**src/rtl/somador_serial.sv**
```systemverilog
// somador_serial: bit-serial adder/subtractor.
// Operands are consumed LSB-first, one bit per clock, through a single
// full-adder cell and a carry flop. Start/done handshake; the result is
// held until the next completed operation.
module somador_serial #(
    parameter int unsigned WIDTH = 8
) (
    input  logic             clk,
    input  logic             rst_n,
    input  logic             start,
    input  logic             sub,
    input  logic [WIDTH-1:0] A,
    input  logic [WIDTH-1:0] B,
    output logic             busy,
    output logic             done,
    output logic [WIDTH-1:0] R,
    output logic             Cout,
    output logic             overflow
);

    localparam int unsigned CW = (WIDTH > 1) ? $clog2(WIDTH) : 1;

    typedef enum logic [1:0] {
        IDLE = 2'd0,
        CALC = 2'd1,
        FIM  = 2'd2
    } state_t;

    state_t           state_q, state_d;
    logic [WIDTH-1:0] opa_q, opa_d;
    logic [WIDTH-1:0] opb_q, opb_d;
    logic [WIDTH-1:0] acc_q, acc_d;
    logic [WIDTH-1:0] r_q, r_d;
    logic [CW-1:0]    cnt_q, cnt_d;
    logic             carry_q, carry_d;
    logic             cout_q, cout_d;
    logic             ovf_q, ovf_d;

    logic             sum_bit;
    logic             carry_out;
    logic             last_bit;
    logic             accept;

    // Full-adder cell on the current LSBs, plus handshake qualifiers
    always_comb begin
        sum_bit   = opa_q[0] ^ opb_q[0] ^ carry_q;
        carry_out = (opa_q[0] & opb_q[0]) | (opa_q[0] & carry_q) | (opb_q[0] & carry_q);
        last_bit  = (cnt_q == CW'(WIDTH - 1));
        accept    = start && ((state_q == IDLE) || (state_q == FIM));
    end

    // State register
    always_ff @(posedge clk or negedge rst_n) begin
        if (!rst_n) begin
            state_q <= IDLE;
        end else begin
            state_q <= state_d;
        end
    end

    // Next-state logic
    always_comb begin
        state_d = state_q;
        unique case (state_q)
            IDLE:    if (start) state_d = CALC;
            CALC:    if (last_bit) state_d = FIM;
            FIM:     state_d = start ? CALC : IDLE;
            default: state_d = IDLE;
        endcase
    end

    // Outputs decoded from state
    always_comb begin
        busy = (state_q == CALC);
        done = (state_q == FIM);
    end

    // Datapath next values: operand latch, serial shift, result capture
    always_comb begin
        opa_d   = opa_q;
        opb_d   = opb_q;
        acc_d   = acc_q;
        cnt_d   = cnt_q;
        carry_d = carry_q;
        r_d     = r_q;
        cout_d  = cout_q;
        ovf_d   = ovf_q;
        if (accept) begin
            opa_d   = A;
            opb_d   = sub ? ~B : B;
            carry_d = sub;
            cnt_d   = '0;
        end else if (state_q == CALC) begin
            acc_d   = {sum_bit, acc_q[WIDTH-1:1]};
            opa_d   = opa_q >> 1;
            opb_d   = opb_q >> 1;
            carry_d = carry_out;
            cnt_d   = cnt_q + CW'(1);
            // Final bit: publish the full result, bypassing the shift
            // register so R is valid in the same cycle as done.
            if (last_bit) begin
                r_d    = {sum_bit, acc_q[WIDTH-1:1]};
                cout_d = carry_out;
                ovf_d  = carry_q ^ carry_out;
            end
        end
    end

    // Datapath registers
    always_ff @(posedge clk or negedge rst_n) begin
        if (!rst_n) begin
            opa_q   <= '0;
            opb_q   <= '0;
            acc_q   <= '0;
            cnt_q   <= '0;
            carry_q <= 1'b0;
            r_q     <= '0;
            cout_q  <= 1'b0;
            ovf_q   <= 1'b0;
        end else begin
            opa_q   <= opa_d;
            opb_q   <= opb_d;
            acc_q   <= acc_d;
            cnt_q   <= cnt_d;
            carry_q <= carry_d;
            r_q     <= r_d;
            cout_q  <= cout_d;
            ovf_q   <= ovf_d;
        end
    end

    // Result outputs straight from their holding registers
    always_comb begin
        R        = r_q;
        Cout     = cout_q;
        overflow = ovf_q;
    end

endmodule

```
**config.mk**
```make
export PLATFORM = asap7
export DESIGN_NAME = somador_serial
export DESIGN_NICKNAME = d
export VERILOG_FILES = /design/src/rtl/somador_serial.sv
export SDC_FILE = /design/constraint.sdc
export NUM_CORES = 1
export LEC_CHECK = 0
export BUFFER_PORTS_ARGS = -buffer_cell BUFx3_ASAP7_75t_R
export CAP_MARGIN = 10
export CORE_ASPECT_RATIO = 1.2
export CORE_MARGIN = 2.5
export CORE_UTILIZATION = 30
export CORNER = TC
export CTS_BUF_LIST = BUFx8_ASAP7_75t_R
export DETAILED_ROUTE_END_ITERATION = 6
export PLACE_DENSITY = 0.55
export SETUP_SLACK_MARGIN = 10.0
export SKIP_CTS_REPAIR_TIMING = 1
export SYNTH_ARGS = -nofsm -noshare
export SYNTH_HDL_FRONTEND = slang
export SYNTH_SLANG_ARGS = --single-unit
```
**constraint.sdc**
```tcl
# times in ps, capacitances in fF
create_clock -name clk -period 260 [get_ports clk]
set_clock_uncertainty 10 [all_clocks]
set_input_delay 26 -clock clk [delete_from_list [all_inputs] [get_ports clk]]
set_output_delay 26 -clock clk [all_outputs]
set_load 5 [all_outputs]
```
# After elaboration in Yosys (flattened, before gate mapping)
# Cells that the tools add are included.
[totals]
inputBits = 20
reg_bits = 40
word_cells = 45
[classes]
n_eq_ne = 5
n_mux = 13
add_sub_neg = 1
bitwise_logic = 10
n_reduce_logical = 7
[op_table]
columns = ["operator", "count"]
rows = [
  ["8-bit two-way mux", 5],
  ["8-bit inverter", 1],
  ["3-bit two-way mux", 2],
  ["2-bit case mux with 3 select lines", 1],
  ["2-bit two-way mux", 2],
  ["2-bit AND reduction", 2],
  ["3-bit by 1-bit adder with 3-bit output, second input constant", 1],
  ["1-bit AND", 3],
  ["3-bit == test, second input constant", 1],
  ["1-bit two-way mux", 3],
  ["3-bit AND reduction", 1],
  ["1-bit bitwise XOR", 3],
  ["2-bit by 1-bit == test with 1-bit output, second input constant", 1],
  ["2-bit == test, second input constant", 1],
  ["2-bit logical NOT", 1],
  ["2-bit by 1-bit != test with 1-bit output, second input constant", 1],
  ["2-bit != test, second input constant", 1],
  ["1-bit OR", 2],
  ["2-bit nonzero test", 1],
  ["1-bit logical AND", 1],
  ["1-bit logical OR", 1],
  ["1-bit inverter", 1],
]

# Longest topological paths before layout
# Gate-level depths: netlist of the first run.
[depth]
depth_word = 5
ltp_mapped = 5
ltp_nobuf = 5

# Least setup slack after synthesis of the first run
# Ideal clock, no wire load.
[synth_timing]
kind = "register to register"
from = "register state_q[0]"
to = "register cnt_q[1]"
path_stages_with_launch = 5
path_slack_ps = 38.0
t_arrival_ps = 192.4
setup_time_ps = 19.6
required_ps = 230.4
period_less_slack_ps = 222.0
cell_sequence = "DFFASRHQNx1 INVx2 BUFx2 AND3x1 OA31x2"
[synth_via]
elab_chain_cells = 4
[synth_lines]
columns = ["item", "line_no", "text"]
rows = [
  ["from (decl)", "29", "state_t state_q, state_d;"],
  ["from (signal assigned)", "57", "state_q <= state_d;"],
  ["2-bit == test / 2-bit logical NOT (equally long branches)", "49", "accept = start && ((state_q == IDLE) || (state_q == FIM));"],
  ["1-bit logical OR", "49", ""],
  ["1-bit logical AND", "49", ""],
  ["3-bit two-way mux / 2-bit nonzero test (equally long branches)", "-", ""],
  ["to (signal assigned)", "124", "cnt_q <= cnt_d;"],
  ["to (decl)", "34", "logic [CW-1:0] cnt_q, cnt_d;"],
]
# Several ways; a longest one is shown, not always the timed one.
# A chain may end at the register's enable or synchronous reset.

# Worst setup path after layout of the first run
[layout_timing]
from = "register state_q[1]"
to = "output busy"
[layout_via]
elab_chain_cells = 1
[layout_lines]
columns = ["item", "line_no", "text"]
rows = [
  ["2-bit by 1-bit == test with 1-bit output", "74", "busy = (state_q == CALC);"],
  ["to (decl)", "14", "output logic busy,"],
]
# Every way passes these cells.

==> results of run 1 <==
-- through the flow --
stage / std cells / power, W
finish: 370 / 0.00111
global route: 370 / 0.00115
CTS: 351 / 0.00107
detailed placement: 343 / 0.000926
global placement: 343 / 0.000920
floorplan: 242 / 0.000833
-- worst paths after layout --
check	startpoint	to	cells after the start
max	state_q[1]	busy	4
min	rst_n	R[0]	2
max reg2reg	state_q[1]	R[5]	5
min reg2reg	R[2]	R[2]	1
max in group asynchronous	rst_n	opb_q[1]	2
min in group clk	start	opb_q[7]	2
-- report_power, final --
part | leakage, nW | switching [W] | total (W) | internal, W
logic | 18.3 | 0.000300 | 0.000591 | 0.000291
clock network | 1.56 | 0.0000616 | 0.000142 | 0.0000808
registers | 7.06 | 0.0000648 | 0.000375 | 0.000311
-- final cells by class --
class                      instances  area, sq um  area share
clock inverter                     2        0.131     0.00322
sequential                        39         14.8       0.363
multi-input combinational        112         13.8       0.339
timing repair buffer              57         5.26       0.129
clock buffer                       6         1.05      0.0258
tap                               80         2.33      0.0573
inverter                          35         1.62      0.0398
tie                               39         1.71      0.0419
-- sequential cells by signal, indices dropped and copies added (netlist names) --
name / cells
opa_q: 8
cnt_q: 3
R: 8
Cout: 1
state_q: 2
opb_q: 8
overflow: 1
acc_q: 7
carry_q: 1
-- layout by cell type, fill, tap and decap left out --
cell type    Yosys  final
OA31x2           2      2
OR3x1           10     10
DFFASRHQNx1     39     39
AO31x2          12     12
NAND2x1          2      2
BUFx8            0      6
AOI21x1         17     17
OA21x2           1      1
XOR2x2           1      1
BUFx6f           2      4
BUFx4f           0      1
BUFx2           12      8
TIEHIx1          1     39
NOR3x1           1      1
XNOR2x2          8      8
AND4x1          10     10
AO32x1           1      1
NAND2x2          1      1
INVx3            1      4
AO221x1          5      5
INVx2            2      1
NOR2x1           8      8
AND3x1          16     16
OR5x1            1      1
BUFx4            0      1
INVx1           32     32
AO21x1          11     11
FAx1             1      1
BUFx3            3     42
BUFx10           0      1
AND2x2           1      1
OAI21x1          1      1
OA211x2          2      2
-- worst max-delay path: cells and delay by family (launching register included) --
kind	cells	cell delay [ps]
simple gates	1	17
buf+inv	3	66
flops	1	75
-- metal layers --
layer	vias to the layer above	track usage	wire length, um
M1	817	-	-
M2	1199	0.0716	259
M3	95	0.0563	285
M4	13	0.0213	71
M5	0	0.00681	15
M6	0	0	0
M7	-	0	0
-- cells by family after synthesis --
kind of cell	synth area share
compound gates	0.236
xor+xnor	0.0456
fa+ha+maj	0.00645
buf+inv	0.0953
flops	0.467
other cells	0.00138
simple gates	0.148
==> out/results.tsv, run 1 <==
stage	metric	value	unit
synthesis	post-synthesis sequential area ratio	0.467	
routing	Residual DRC	0	
routing	DRT iter0 DRCs	47	
sta	Final WS setup	15.9	ps
synthesis	Main synth FF type	DFFASRHQNx1	
grt	largest net degree at the start of global routing	40	
critical_path	Crit-path slowest cell	DFFASRHQNx1	
synthesis	async set-reset flop share out of synthesis	1.00	
critical_path	CP max FO	5	
final_layout	finished layout cell area	40.7	sq um
routing	routed len/inst	1.71	um
synthesis	Post-Synthesis Cells	204	
floorplanning	FP Rows	40	
critical_path	CP max stage delay	75	ps
synthesis	Synth top area share	0.467	
clocking	Reg clk slew, reported paths	16	ps
status	status	complete, but fails checks	
grt	GRT Overall Usage	0.0317	
clocking	TritonCTS Sinks	39	
job	Max-Cap Viols	0	
synthesis	top cells by area, synth	DFFASRHQNx1 47%, AO31x2 8.8%, AOI21x1 6.3%, AND3x1 4.4%, INVx1 4.4%	
final_layout	layout cell share with drive strength beyond 1	0.331	
floorplanning	Die X-Extent	14.4	um
routing	drt first pass iters	3	
sta	fin. max-slew vios	0	
floorplanning	core region area	100	sq um
final_layout	fin nets	310	
sta	Max Clock Freq	4100	MHz
routing	vias	2124	
sta	hold_ws	-0.709	ps
synthesis	Yosys Warn Count	1	
placement	post-place setup slack	32.2	ps
clocking	Skew-Pair Late Insertion Delay	48	ps
status	failing checks	negative hold slack	
synthesis	post-synthesis cell type count	29	
clocking	CTS Buf Count	5	
floorplanning	initial core utilization	0.316	
sta	final-report hold violation count	2	
grt	first-pass GRT wire length	980	um
synthesis	cell taking the most area after synthesis	DFFASRHQNx1	
synthesis	Avg Inst Size Synth	0.155	sq um
critical_path	Worst R2R Setup Slack	24	ps
critical_path	crit path cell chain	BUFx10 -> NAND2x2 -> INVx3 -> BUFx6f	
clocking	CTS tree	done	
routing	total wire length	632	um
grt	GRT overflow	0	
routing	Final ANT Viol Nets	0	
clocking	clock buffer depth	2	
sta	minimum clock period after layout	244	ps
routing	Via density	5.74	
synthesis	commonest cells in the synthesized netlist	39 x DFFASRHQNx1, 32 x INVx1, 17 x AOI21x1	
sta	Slew headroom	0.627	
pwr	leak pwr	26.9	nW
min_path	Hold Path Class	input pin to async pin	
floorplanning	I/O pin cnt	32	
placement	Placement Cell Area	37.7	sq um
critical_path	critical path class	flop to output pin	
final_layout	final core occ	0.406	
placement	placer congestion estimate	0.497	
critical_path	Setup crit start kind	flop	
floorplanning	Die Span Y	16.3	um
sta	crit share post-route	0.939	
placement	hpwl dp	445	um
synthesis	most frequent cell after synthesis	DFFASRHQNx1	
pwr	Max IR drop VDD	0.00648	V
sta	final setup TNS	0	ps
final_layout	n_diodes	0	
sta	Final Setup Violations	0	
synthesis	FF+latch count, synth	39	
synthesis	mapped cell area	31.7	sq um
floorplanning	Die Footprint	234	sq um
clocking	htree depth	2	
critical_path	Crit path arrival time	208	ps
sta	RSZ-0062 raised after global routing	false	
critical_path	Worst EP required	224	ps
clocking	CTS root buf	BUFx8	
sta	slew of the pin with the lowest slew margin	119	ps
critical_path	crit path capture type	output pin	
pwr	PwrDens	27200	mW/mm^2
grt	vias in the first global route	1869	
final_layout	Area growth syn-to-layout	28.6	%
final_layout	filler instances	550	
placement	Port Buffer Count	31	
No activity file was read; power rests on OpenSTA's default activity.
==> inputs of run 2 (changes only) <==
--- a/config.mk
+++ b/config.mk
@@ -5,7 +5,7 @@
 export SDC_FILE = /design/constraint.sdc
 export NUM_CORES = 1
 export LEC_CHECK = 0
-export BUFFER_PORTS_ARGS = -buffer_cell BUFx3_ASAP7_75t_R
+export BUFFER_PORTS_ARGS = -buffer_cell BUFx2_ASAP7_75t_R
 export CAP_MARGIN = 10
 export CORE_ASPECT_RATIO = 1.2
 export CORE_MARGIN = 2.5
==> run 2 against run 1 <==
The flow still finishes with violations (negative hold slack). Cell count increased by 0.54%. Global-route usage about the same. Combinational power down 2%. Setup slack better by 1.2 ps. Die area did not move. Sequential power is essentially flat.
==> out/results.tsv, run 2 (synthesis gave the netlist of run 1 again) <==
stage	metric	value	unit	change
status	status	complete, but fails checks		
status	failing checks	negative hold slack		
final_layout	fin nets	312		+0.65%
routing	total wire length	644	um	+1.9%
final_layout	Finished Layout Cells	372		+0.54%
pwr	sequential share of power	0.346		+0.007
routing	Via density	5.73		-0.16%
routing	DRT iter0 DRCs	34		-28%
placement	placer congestion estimate	0.494		-0.42%
floorplanning	FP Rows	40		unchanged
grt	GRT Overall Usage	0.0320		+0.000264
final_layout	Area growth syn-to-layout	27.0	%	
clocking	clock buffer depth	2		unchanged
pwr	Comb power frac	0.537		+0.004
sta	Max Clock Freq	4120	MHz	+0.50%
pwr	Int Pwr	0.000660	W	-3.4%
floorplanning	Die X-Extent	14.4	um	unchanged
placement	Port Buffer Count	31		unchanged
routing	Final ANT Viol Nets	0		unchanged
placement	post-place setup slack	33.8	ps	+1.55 ps
sta	Final WS setup	17.1	ps	+1.23 ps
final_layout	commonest non-fill, non-tap cells in the layout	39 x DFFASRHQNx1, 39 x TIEHIx1, 36 x BUFx2		
grt	largest net degree at the start of global routing	40		unchanged
clocking	CTS tree	done		
critical_path	worst setup path start	state_q[1]		
sta	fin. max-slew vios	0		unchanged
floorplanning	initial core utilization	0.316		unchanged
critical_path	reg2reg end	cnt_q[2]		
final_layout	layout cell share with drive strength beyond 1	0.329		-0.00227
critical_path	CP max FO	6		+1
critical_path	Worst R2R Setup Slack	27	ps	+4 ps
critical_path	Critical Path Sink	busy		
critical_path	Worst EP required	224	ps	about the same
routing	routed len/inst	1.73	um	+1.4%
clocking	TritonCTS Sinks	39		unchanged
clocking	Reg clk slew, reported paths	16	ps	about the same
critical_path	R2R cell count	5		unchanged
pwr	clock group share of total power	0.117		-0.011
critical_path	Crit path arrival time	207	ps	about the same
critical_path	critical path class	flop to output pin		
routing	M3 wire len	290	um	+1.8%
sta	final-report hold violation count	4		+2
pwr	Sw Ratio	0.392		+0.00736
routing	Residual DRC	0		unchanged
critical_path	crit path capture type	output pin		
pwr	Max IR drop VDD	0.00574	V	-11%
grt	GRT overflow	0		unchanged
sta	Slew headroom	0.455		-0.172
grt	first-pass GRT wire length	977	um	-0.31%
sta	Final Setup Violations	0		unchanged
floorplanning	I/O pin cnt	32		unchanged
clocking	Skew-Pair Late Insertion Delay	48	ps	about the same
routing	M2 Wirelength	262	um	+1.2%
placement	Inst Count DP	344		+0.29%
sta	slew of the pin with the lowest slew margin	174	ps	+55.2 ps
final_layout	n_diodes	0		unchanged
routing	drt first pass iters	3		unchanged
critical_path	Crit-path slowest cell	DFFASRHQNx1		
critical_path	CP max stage delay	75	ps	about the same
pwr	leak pwr	25.9	nW	-3.6%
clocking	CTS root buf	BUFx8		
clocking	htree depth	2		unchanged
floorplanning	Die Span Y	16.3	um	unchanged
sta	RSZ-0062 raised after global routing	false		
grt	vias in the first global route	1827		-2.2%
routing	M4 wire len	75	um	+5.6%
sta	hold_ws	-1.55	ps	-0.843 ps
clocking	CTS Buf Count	5		unchanged
min_path	Hold Path Class	input pin to async pin		
pwr	PwrDens	27000	mW/mm^2	-1.0%
floorplanning	Die Footprint	234	sq um	unchanged
pwr	Net Switching	0.000424	W	-0.35%
critical_path	Setup crit start kind	flop		
job	Max-Cap Viols	0		unchanged
floorplanning	core region area	100	sq um	unchanged
critical_path	reg2reg start	state_q[0]		
routing	vias	2132		+0.38%
sta	crit share post-route	0.934		-0.00472
sta	minimum clock period after layout	243	ps	-1.23 ps
placement	hpwl dp	444	um	-0.34%
critical_path	crit path cell chain	BUFx10 -> NAND2x2 -> INVx3 -> BUFx6f		
==> run 2: cell count changes in the layout (fill, tap and decap cells not counted), sizes merged <==
| cell | previous run | this run |
|---|---|---|
| INV | 37 | 38 |
| BUF | 63 | 64 |
==> run 2: worst min path at each step <==
| stage | start | endpoint | cells after the start |
|---|---|---|---|
| 6_report | rst_n | R[1] | 1 |
| 5_1_grt | A[1] | opa_q[1] | 3 |
| 4_1_cts | A[4] | opa_q[4] | 3 |
| 3_5_place_dp | acc_q[1] | acc_q[1] | 1 |
| 3_3_place_gp | R[6] | R[6] | 1 |
| 2_1_floorplan | rst_n | Cout | 0 |
==> run 2: critical path: cells and delay by family (launching register included) <==
kind,cells,cell delay (ps)
flops,1,75
buf+inv,3,65
simple gates,1,17
==> run 2: layer usage <==
metal / part of all wire / global-route usage / vias to the layer above
M2: 0.41 / 0.0744 / 1206
M3: 0.45 / 0.0538 / 91
M4: 0.12 / 0.0210 / 14
M7: 0 / 0 / -
M1: - / - / 821
M5: 0.023 / 0.00886 / 0
M6: 0 / 0 / 0
==> run 2: through the flow <==
stage	total power, W	util	hold WS, ps	cell area, sq um	TNS (ps)
6_report	0.00108	0.401	-1.55	40.2	0
5_1_grt	0.00113	0.401	3.70	40.2	0
4_1_cts	0.00104	0.382	-4.20	38.3	-10.6
3_5_place_dp	0.000914	0.372	47.9	37.3	0
3_3_place_gp	0.000911	0.372	48.2	37.3	0
2_1_floorplan	0.000833	-	-5.16	33.3	0
==> run 2: cell type report <==
class | instances | area [sq um]
Sequential cell | 39 | 14.8
Clock inverter | 3 | 0.146
Multi-Input combinational cell | 112 | 13.8
Timing Repair Buffer | 59 | 4.94
Tie cell | 39 | 1.71
Clock buffer | 5 | 0.875
Tap cell | 80 | 2.33
Inverter | 35 | 1.62
Fill cell | 515 | 60.1
==> run 2: power groups by stage <==
| stage | combinational (W) | clock, W | sequential [W] |
|---|---|---|---|
| global route | 0.000613 | 0.000136 | 0.000380 |
| detailed placement | 0.000536 | 0 | 0.000378 |
| CTS | 0.000538 | 0.000129 | 0.000374 |
| finish | 0.000582 | 0.000127 | 0.000375 |
| global placement | 0.000534 | 0 | 0.000377 |
| floorplan | 0.000464 | 0 | 0.000369 |
